`config.mk`:
```
export PLATFORM = ihp-sg13g2
export DESIGN_NAME = frame_word_packer
export DESIGN_NICKNAME = d
export VERILOG_FILES = /design/src/rtl/frame_word_packer_pkg.sv /design/src/rtl/word_fifo2.sv /design/src/rtl/frame_word_packer.sv
export SDC_FILE = /design/constraint.sdc
export NUM_CORES = 1
export LEC_CHECK = 0
export BUFFER_PORTS_ARGS = -buffer_cell sg13g2_buf_2
export CAP_MARGIN = 10
export CORE_MARGIN = 20
export CORE_UTILIZATION = 55
export CTS_BUF_LIST = sg13g2_buf_16
export CTS_CLUSTER_DIAMETER = 40
export DETAILED_ROUTE_END_ITERATION = 8
export PLACE_DENSITY = 0.89
export SLEW_MARGIN = 20
export SYNTH_ARGS = -nofsm -noshare
export SYNTH_HDL_FRONTEND = slang
export SYNTH_SLANG_ARGS = --single-unit
```
`constraint.sdc`:
```
create_clock -name CLK_40 -period 1.39 [get_ports CLK_40]
set_input_delay 0.278 -clock CLK_40 [delete_from_list [all_inputs] [get_ports CLK_40]]
set_output_delay 0.278 -clock CLK_40 [all_outputs]
set_load 0.005 [all_outputs]
```
`src/rtl/frame_word_packer_pkg.sv`:
```
// Shared types and default geometry for the frame word packer.
// Package frame_pack_pkg is imported by word_fifo2 and frame_word_packer.
package frame_pack_pkg;

    localparam int DEF_H_PIX  = 480;
    localparam int DEF_V_PIX  = 360;
    localparam int DEF_WORD_W = 24;
    localparam int DEF_ADDR_W = 13;

    localparam int WORDS_PER_FRAME = DEF_H_PIX * DEF_V_PIX / DEF_WORD_W;

    typedef enum logic [1:0] {
        IDLE,
        RUN,
        DRAIN
    } pack_state_t;

    typedef struct packed {
        logic                  bank;
        logic [DEF_ADDR_W-1:0] addr;
        logic [DEF_WORD_W-1:0] data;
    } fb_word_t;

endpackage

```
`src/rtl/word_fifo2.sv`:
```
// Two-entry FIFO of frame-buffer words; push and pop may coincide in any fill
// state, including full, where the incoming word takes the slot being popped.
module word_fifo2
    import frame_pack_pkg::*;
#(
    parameter type T = fb_word_t
) (
    input  logic clk_i,
    input  logic rst_n_i,
    input  logic push_i,
    input  T     push_data_i,
    input  logic pop_i,
    output T     head_o,
    output logic full_o,
    output logic empty_o
);

    T           mem_q [2];
    logic       rd_ptr_q;
    logic       wr_ptr_q;
    logic [1:0] count_q;
    logic [1:0] count_d;
    logic       do_push;
    logic       do_pop;

    assign empty_o = (count_q == 2'd0);
    assign full_o  = (count_q == 2'd2);
    assign head_o  = mem_q[rd_ptr_q];
    assign do_pop  = pop_i && !empty_o;
    assign do_push = push_i && (!full_o || do_pop);

    always_comb begin
        count_d = count_q;
        if (do_push && !do_pop) begin
            count_d = count_q + 2'd1;
        end else if (!do_push && do_pop) begin
            count_d = count_q - 2'd1;
        end
    end

    always_ff @(posedge clk_i or negedge rst_n_i) begin
        if (!rst_n_i) begin
            mem_q[0] <= '0;
            mem_q[1] <= '0;
            rd_ptr_q <= 1'b0;
            wr_ptr_q <= 1'b0;
            count_q  <= 2'd0;
        end else begin
            if (do_push) begin
                mem_q[wr_ptr_q] <= push_data_i;
                wr_ptr_q        <= ~wr_ptr_q;
            end
            if (do_pop) begin
                rd_ptr_q <= ~rd_ptr_q;
            end
            count_q <= count_d;
        end
    end

endmodule

```
`src/rtl/frame_word_packer.sv`:
```
// Packs the serial pixel stream MSB-first into words written to a double-banked
// frame buffer. Optional per-frame checksum: define FRAME_WORD_PACKER_CHECKSUM_EN.
module frame_word_packer
    import frame_pack_pkg::*;
#(
    parameter int H_PIX  = DEF_H_PIX,
    parameter int V_PIX  = DEF_V_PIX,
    parameter int WORD_W = DEF_WORD_W,
    parameter int ADDR_W = DEF_ADDR_W
) (
    input  logic              CLK_40,
    input  logic              reset,
    input  logic              vid_start,
    input  logic              bit_valid,
    input  logic              received_bit,
    output logic              fb_wr_valid,
    input  logic              fb_wr_ready,
    output logic              fb_wr_bank,
    output logic [ADDR_W-1:0] fb_wr_addr,
    output logic [WORD_W-1:0] fb_wr_data,
    output logic              display_bank,
    output logic              frame_done,
    output logic [15:0]       frame_count,
    output logic              overflow,
    output logic [15:0]       frame_checksum
);

    localparam int FRAME_WORDS = H_PIX * V_PIX / WORD_W;
    localparam int BIT_CNT_W   = $clog2(WORD_W);
    localparam logic [ADDR_W-1:0]    LAST_ADDR = ADDR_W'(FRAME_WORDS - 1);
    localparam logic [BIT_CNT_W-1:0] LAST_BIT  = BIT_CNT_W'(WORD_W - 1);

    // Local word type so non-default geometries still line up with the FIFO.
    typedef struct packed {
        logic              bank;
        logic [ADDR_W-1:0] addr;
        logic [WORD_W-1:0] data;
    } word_t;

    pack_state_t          state_q, state_d;
    logic [WORD_W-1:0]    shift_q, shift_d;
    logic [BIT_CNT_W-1:0] bit_cnt_q, bit_cnt_d;
    logic [ADDR_W-1:0]    wr_word_cnt_q, wr_word_cnt_d;
    logic                 wr_bank_q, wr_bank_d;
    logic                 display_bank_q, display_bank_d;
    logic                 frame_done_q, frame_done_d;
    logic [15:0]          frame_count_q, frame_count_d;
    logic                 overflow_q, overflow_d;

    logic  push;
    logic  pop;
    logic  frame_end_pop;
    logic  fifo_full;
    logic  fifo_empty;
    word_t push_word;
    word_t head_word;

    word_fifo2 #(
        .T (word_t)
    ) u_fifo (
        .clk_i       (CLK_40),
        .rst_n_i     (reset),
        .push_i      (push),
        .push_data_i (push_word),
        .pop_i       (pop),
        .head_o      (head_word),
        .full_o      (fifo_full),
        .empty_o     (fifo_empty)
    );

    assign pop           = !fifo_empty && fb_wr_ready;
    assign frame_end_pop = pop && (head_word.addr == LAST_ADDR);

    always_comb begin
        state_d        = state_q;
        shift_d        = shift_q;
        bit_cnt_d      = bit_cnt_q;
        wr_word_cnt_d  = wr_word_cnt_q;
        wr_bank_d      = wr_bank_q;
        display_bank_d = display_bank_q;
        frame_done_d   = frame_end_pop;
        frame_count_d  = frame_count_q;
        overflow_d     = overflow_q;
        push           = 1'b0;
        push_word      = '{bank: wr_bank_q, addr: wr_word_cnt_q,
                           data: {shift_q[WORD_W-2:0], received_bit}};

        if (frame_end_pop) begin
            frame_count_d  = frame_count_q + 16'd1;
            display_bank_d = head_word.bank;
        end

        case (state_q)
            IDLE: begin
                if (vid_start) begin
                    state_d   = RUN;
                    bit_cnt_d = '0;
                end
            end
            RUN, DRAIN: begin
                // FIFO order puts old-frame words first, so a new-bank head means none remain.
                if (state_q == DRAIN && (fifo_empty || head_word.bank == wr_bank_q)) begin
                    state_d = RUN;
                end
                if (bit_valid) begin
                    shift_d = push_word.data;
                    if (bit_cnt_q == LAST_BIT) begin
                        bit_cnt_d = '0;
                        if (fifo_full && !pop) begin
                            overflow_d = 1'b1;
                        end else begin
                            push = 1'b1;
                        end
                        if (wr_word_cnt_q == LAST_ADDR) begin
                            wr_word_cnt_d = '0;
                            wr_bank_d     = ~wr_bank_q;
                            state_d       = DRAIN;
                        end else begin
                            wr_word_cnt_d = wr_word_cnt_q + ADDR_W'(1);
                        end
                    end else begin
                        bit_cnt_d = bit_cnt_q + BIT_CNT_W'(1);
                    end
                end
            end
            default: state_d = IDLE;
        endcase
    end

    always_ff @(posedge CLK_40 or negedge reset) begin
        if (!reset) begin
            state_q        <= IDLE;
            shift_q        <= '0;
            bit_cnt_q      <= '0;
            wr_word_cnt_q  <= '0;
            wr_bank_q      <= 1'b0;
            display_bank_q <= 1'b1;
            frame_done_q   <= 1'b0;
            frame_count_q  <= '0;
            overflow_q     <= 1'b0;
        end else begin
            state_q        <= state_d;
            shift_q        <= shift_d;
            bit_cnt_q      <= bit_cnt_d;
            wr_word_cnt_q  <= wr_word_cnt_d;
            wr_bank_q      <= wr_bank_d;
            display_bank_q <= display_bank_d;
            frame_done_q   <= frame_done_d;
            frame_count_q  <= frame_count_d;
            overflow_q     <= overflow_d;
        end
    end

`ifdef FRAME_WORD_PACKER_CHECKSUM_EN
    logic [15:0] acc_q, acc_d;
    logic [15:0] checksum_q, checksum_d;
    logic [15:0] acc_sum;

    assign acc_sum = acc_q + 16'(head_word.data);

    always_comb begin
        acc_d      = acc_q;
        checksum_d = checksum_q;
        if (pop) begin
            acc_d = acc_sum;
            if (frame_end_pop) begin
                checksum_d = acc_sum;
                acc_d      = '0;
            end
        end
    end

    always_ff @(posedge CLK_40 or negedge reset) begin
        if (!reset) begin
            acc_q      <= '0;
            checksum_q <= '0;
        end else begin
            acc_q      <= acc_d;
            checksum_q <= checksum_d;
        end
    end

    assign frame_checksum = checksum_q;
`else
    assign frame_checksum = '0;
`endif

    assign fb_wr_valid  = !fifo_empty;
    assign fb_wr_bank   = head_word.bank;
    assign fb_wr_addr   = head_word.addr;
    assign fb_wr_data   = head_word.data;
    assign display_bank = display_bank_q;
    assign frame_done   = frame_done_q;
    assign frame_count  = frame_count_q;
    assign overflow     = overflow_q;

endmodule

```
; Yosys cells after proc, flatten, opt, wreduce, memory -nomap -nowiden
; Index checks and enable logic that the tools add are counted.
[totals]
register_bits = 143
inputBits = 6
output_inout_bits = 74
[op_classes]
n_addsub = 5
n_lt_le_gt_ge = 3
n_eq_ne = 9
mux = 23
bitwise = 5
reduce_logical = 26
[op_table]
columns = operator, count
row1 = 2-to-1 mux 38 bit, 4
row2 = bitwise mux 76 bit, 1
row3 = demux 38 bit (select 1 bit), 1
row4 = == test 13 bit (second input constant), 2
row5 = adder 16 x 1 -> 16 bit (second input constant), 1
row6 = 2-to-1 mux 5 bit, 3
row7 = 2-to-1 mux 2 bit, 7
row8 = adder 13 x 1 -> 13 bit (second input constant), 1
row9 = 2-to-1 mux 13 bit, 1
row10 = one-hot mux 5 bit (2 select lines), 1
row11 = logical AND 1 bit, 9
row12 = AND reduction 4 bit, 2
row13 = AND reduction 3 bit, 2
row14 = adder 5 x 1 -> 5 bit (second input constant), 1
row15 = == test 5 bit (second input constant), 1
row16 = logical NOT 1 bit, 5
row17 = == test 2 bit (second input constant), 2
row18 = greater-or-equal comparator 2 bit (second input constant), 2
row19 = logical NOT 2 bit, 2
row20 = 2-to-1 mux 1 bit, 4
row21 = inequality test 2 bit (second input constant), 2
row22 = inverter 1 -> 2 bit, 2
row23 = one-hot mux 2 bit (2 select lines), 1
row24 = nonzero test 2 bit, 2
row25 = 9 further kinds, 12

; Depth between registers and ports, before layout
[logic_depth]
word_depth = 14
mapped_depth = 9

; Hierarchy
; From an unflattened synthesis, not the netlist that was laid out.
[hier_totals]
cells_unflattened = 470
hier_area_um2 = 11470.5
[by_module_without_submodules]
columns = mod, n_inst, cells_per_inst, area_per_inst_um2, seq_area_each_um2
row1 = word_fifo2, 1, 227, 6361.2, 3919.1
row2 = frame_word_packer, 1, 243, 5109.3, 3086.3

; Worst setup path after synthesis
; Ideal clock, no wire load.
[synth_path]
path_kind = input to register
start = input bit_valid
end = register u_fifo.mem_q[67] in the netlist's numbering
setup_time_ns = 0.122
arrival_time_ns = 1.125
required_ns = 1.268
path_slack_ns = 0.143
path_stages = 6
path_cell_list = nand3b_1 -> or3_1 -> buf_4 -> nor3_2 -> buf_8 -> mux2_1
[synth_via]
elab_chain_cells = 3
[synth_lines]
columns = item, line
row1 = from (decl), frame_word_packer.sv:14  ; input logic bit_valid,
row2 = 2-to-1 mux 1 bit, frame_word_packer.sv:105  ; if (bit_valid) begin
row3 = 2-to-1 mux 1 bit, frame_word_packer.sv:93  ; case (state_q)
row4 = logical AND 1 bit, word_fifo2.sv:30  ; assign do_push = push_i && (!full_o || do_pop);
row5 = "to (signal, indexed assignment)", word_fifo2.sv:50  ; mem_q[wr_ptr_q] <= push_data_i;
row6 = to (decl), word_fifo2.sv:18  ; T mem_q [2];
; No other way between the ends.
; A chain may end at the register's enable or synchronous reset.

; Worst setup path in the final report
[layout_path]
start = register u_fifo.rd_ptr_q
end = register frame_count_q[12], in the netlist frame_count[12]
[layout_via]
elab_chain_cells = 6
[layout_lines]
columns = item, line
row1 = from (decl), word_fifo2.sv:19  ; logic rd_ptr_q;
row2 = from (signal assigned), word_fifo2.sv:54  ; rd_ptr_q <= ~rd_ptr_q;
row3 = inverter 1 -> 2 bit (implied by the code), word_fifo2.sv:28  ; assign head_o = mem_q[rd_ptr_q];
row4 = 2-to-1 mux 38 bit (implied by the code) (3 in series), word_fifo2.sv:28
row5 = == test 13 bit, frame_word_packer.sv:72  ; assign frame_end_pop = pop && (head_word.addr == LAST_ADDR);
row6 = logical AND 1 bit, frame_word_packer.sv:72
row7 = to (signal assigned), frame_word_packer.sv:149  ; frame_count_q <= frame_count_d;
row8 = to (decl), frame_word_packer.sv:47  ; logic [15:0] frame_count_q, frame_count_d;
; No other way between the ends. The select of a mux whose other input is x is not followed.

==> reports/qor.txt <==
Rel. slew slack - 0.899
I/O Buffers - 63
routability congestion estimate - 0.500
critical path class - reg -> reg
Max-Cap Viols - 0
Post-Syn Instances - 506
Core Box Area - 21,000 sq um
Crit Path Max Fanout - 6
worst slew pin tran - 0.254 ns
most frequent cells in the layout - dfrbpq_1 (138), mux2_1 (136), buf_2 (78)
post-synthesis sequential area ratio - 0.590
number of DRC markers in iteration 0 - 345
Pre-Repair DR Iteration Count - 4
CTS tree - built
Critical Path End - frame_count[12]
post-route DRC violation count - 0
reg2reg start - u_fifo.rd_ptr_q
# setup viols final - 0
final WL - 23.2 mm
Final Cell Area - 15,500 sq um
Final Max Slew Viols - 0
power after layout - 16.6 mW
fill count - 702
initial core utilization - 0.565
antenna viol nets, final - 0
Nets - 682
Avg Inst Size Synth - 23.5 sq um
worst reg2reg endpoint - frame_count[12]
CP max-delay cell - dfrbpq_2
routed wire length per instance - 33.7 microns
Root Buffer - buf_16
Die W - 187 microns
CTS Buffer Depth - 3
Data required, critical path - 1.53 ns
initial antenna violation count - 0
Yosys warnings - 1
largest net degree at the start of global routing - 17
critical-path cell list - buf_8, buf_8, buf_8, o21ai_1, nand3_1, buf_1, nor4_2, xor2_1
VDD IR max - 12.4 mV
failing checks - fanout limit
PD cells - 1070 nW/um^2
Cells on Worst Hold Path - 2
hpwl dp - 14.3 mm
Clock Latency Late Sink - 0.29 ns
Clk pin slew, worst setup/hold paths - 0.02 ns
DIE AREA - 35,000 sq um
Hold WC Path Type - in -> reg
routed vias/inst - 6.76
Reg2Reg Depth - 8
Critical Path Sink Type - flop
CTS Buf Count - 49
CTS sink count - 143
commonest non-fill, non-tap cell in the layout - dfrbpq_1
#FFs+latches synth - 143
gr usage total - 0.0877
CP max stage delay - 0.21 ns
Ant. Diodes - 0
WP data arrival - 1.53 ns
R2R setup slack - 0.0007 ns
routed via count - 4,657
Crit. Startpoint - u_fifo.rd_ptr_q
Area Overhead vs Synth - 30.5%
CTS Hold Bufs - 0
share of cells above drive strength 1 - 0.260
Crit path top cell by count - buf_8
# Taps - 0
Final Hold Fails - 0
global-route wire length before repair - 34.3 mm
H-tree depth - 5
DP Area - 12,700 sq um
global route overflow - 0
Final Cycle Share - 0.999
io pins - 80
Min Hold Slack - 0.198 ns
die span in y - 187 microns
vias in the first global route - 4,669
clock skew - 0.0126 ns
max-fanout violation count - 1
status - finished, violations left
RSZ-0062 raised after global routing - yes
fmax - 0.720 GHz
P_leak - 518 nW
synthesized area - 11,900 sq um
crit path launch type - flop
Tmin final - 1.39 ns
Synth cell types - 32
row count - 38
## routing by layer
metal / vias up / GRT usage / share of wire / wire length [microns]
Metal1: 2224 / - / - / -
Metal2: 2230 / 0.245 / 0.56 / 13100
Metal3: 197 / 0.118 / 0.38 / 8830
Metal4: 6 / 0.00312 / 0.057 / 1310
Metal5: - / 0 / 0.00060 / 14
## how the worst min path moves through the flow
stage,startpoint,endpoint,slack (ns)
floorplan,frame_count[15],frame_count[15],0.26
global placement,frame_count[15],frame_count[15],0.27
detailed placement,frame_count[15],frame_count[15],0.27
CTS,received_bit,u_fifo.mem_q[0],0.18
global route,received_bit,u_fifo.mem_q[0],0.16
finish,received_bit,u_fifo.mem_q[0],0.20
## worst max-delay path, delay by kind of cell (launching register included)
family	cells	cell delay (ns)
buffers and inverters	4	0.44
AND/OR/NAND/NOR	2	0.30
flip-flops	1	0.21
XOR/XNOR	1	0.18
AO/OA/AOI/OAI	1	0.12
## flip-flops by register name, indices dropped and copies added, names as in the netlist
register	cells
bit_cnt_q	5
frame_done	1
shift_q	23
frame_count	16
wr_word_cnt_q	13
u_fifo.rd_ptr_q	1
overflow	1
state_q	2
u_fifo.mem_q	76
wr_bank_q	1
u_fifo.wr_ptr_q	1
u_fifo.count_q	2
display_bank	1
## cell usage after synthesis, drive strengths merged
cell    instances  area (sq um)
dfrbpq        143          7010
mux2          136          2470
buf            50           577
xor2           23           334
nand2          20           149
nand3          19           172
nor4           18           218
nor2           15           112
inv            14          76.2
o21ai          13           118
xnor2          12           174
nor3            8          87.1
nand4           7          76.2
and2            6          54.4
a21oi           5          50.8
and4            4          58.1
nand3b          4          50.8
a21o            2          25.4
a22oi           2          21.7
nand2b          1          9.07
or2             1          9.07
or3             1          12.7
or4             1          14.5
tielo           1          7.26
## area by class of cell
| class | instances | area (sq um) | area share |
|---|---|---|---|
| clock buffer | 49 | 2220 | 0.143 |
| clock inverter | 15 | 81.6 | 0.00527 |
| inverter | 14 | 76.2 | 0.00492 |
| multi-input combinational | 298 | 4400 | 0.284 |
| sequential | 143 | 7010 | 0.452 |
| tie | 16 | 116 | 0.00749 |
| timing repair buffer | 154 | 1590 | 0.103 |
## power breakdown
part,total [mW],internal (mW),switching (mW)
logic,2.24,1.38,0.855
registers,7.39,6.89,0.506
clock network,6.94,5.13,1.81
## per-stage QoR
stage	utilization	TNS [ns]	cells	setup WS [ns]
after floorplan	-	0	521	0.143
after global placement	0.603	0	607	0.0307
after detailed placement	0.603	-0.163	607	-0.0373
after CTS	0.720	0	677	0.00148
after global routing	0.737	-0.401	689	-0.128
final	0.737	0	689	0.000698
## cells by family (layout without fill, tap and decap cells)
group,Yosys count,in the layout,share of synthesized area
xor+xnor,35,35,0.0428
compound gates,22,22,0.0182
buf+inv,64,232,0.0550
simple gates,105,105,0.0861
flops,143,143,0.590
mux,136,136,0.208
other cells,1,16,0.000611
## repair_timing
item | in CTS | in global routing
setup endpoints to repair | 67 | 48
gates resized for setup | 14 | 36
setup buffers | 6 | 12
pin swaps | 2 | 12
(Power assumes the default switching activity.)
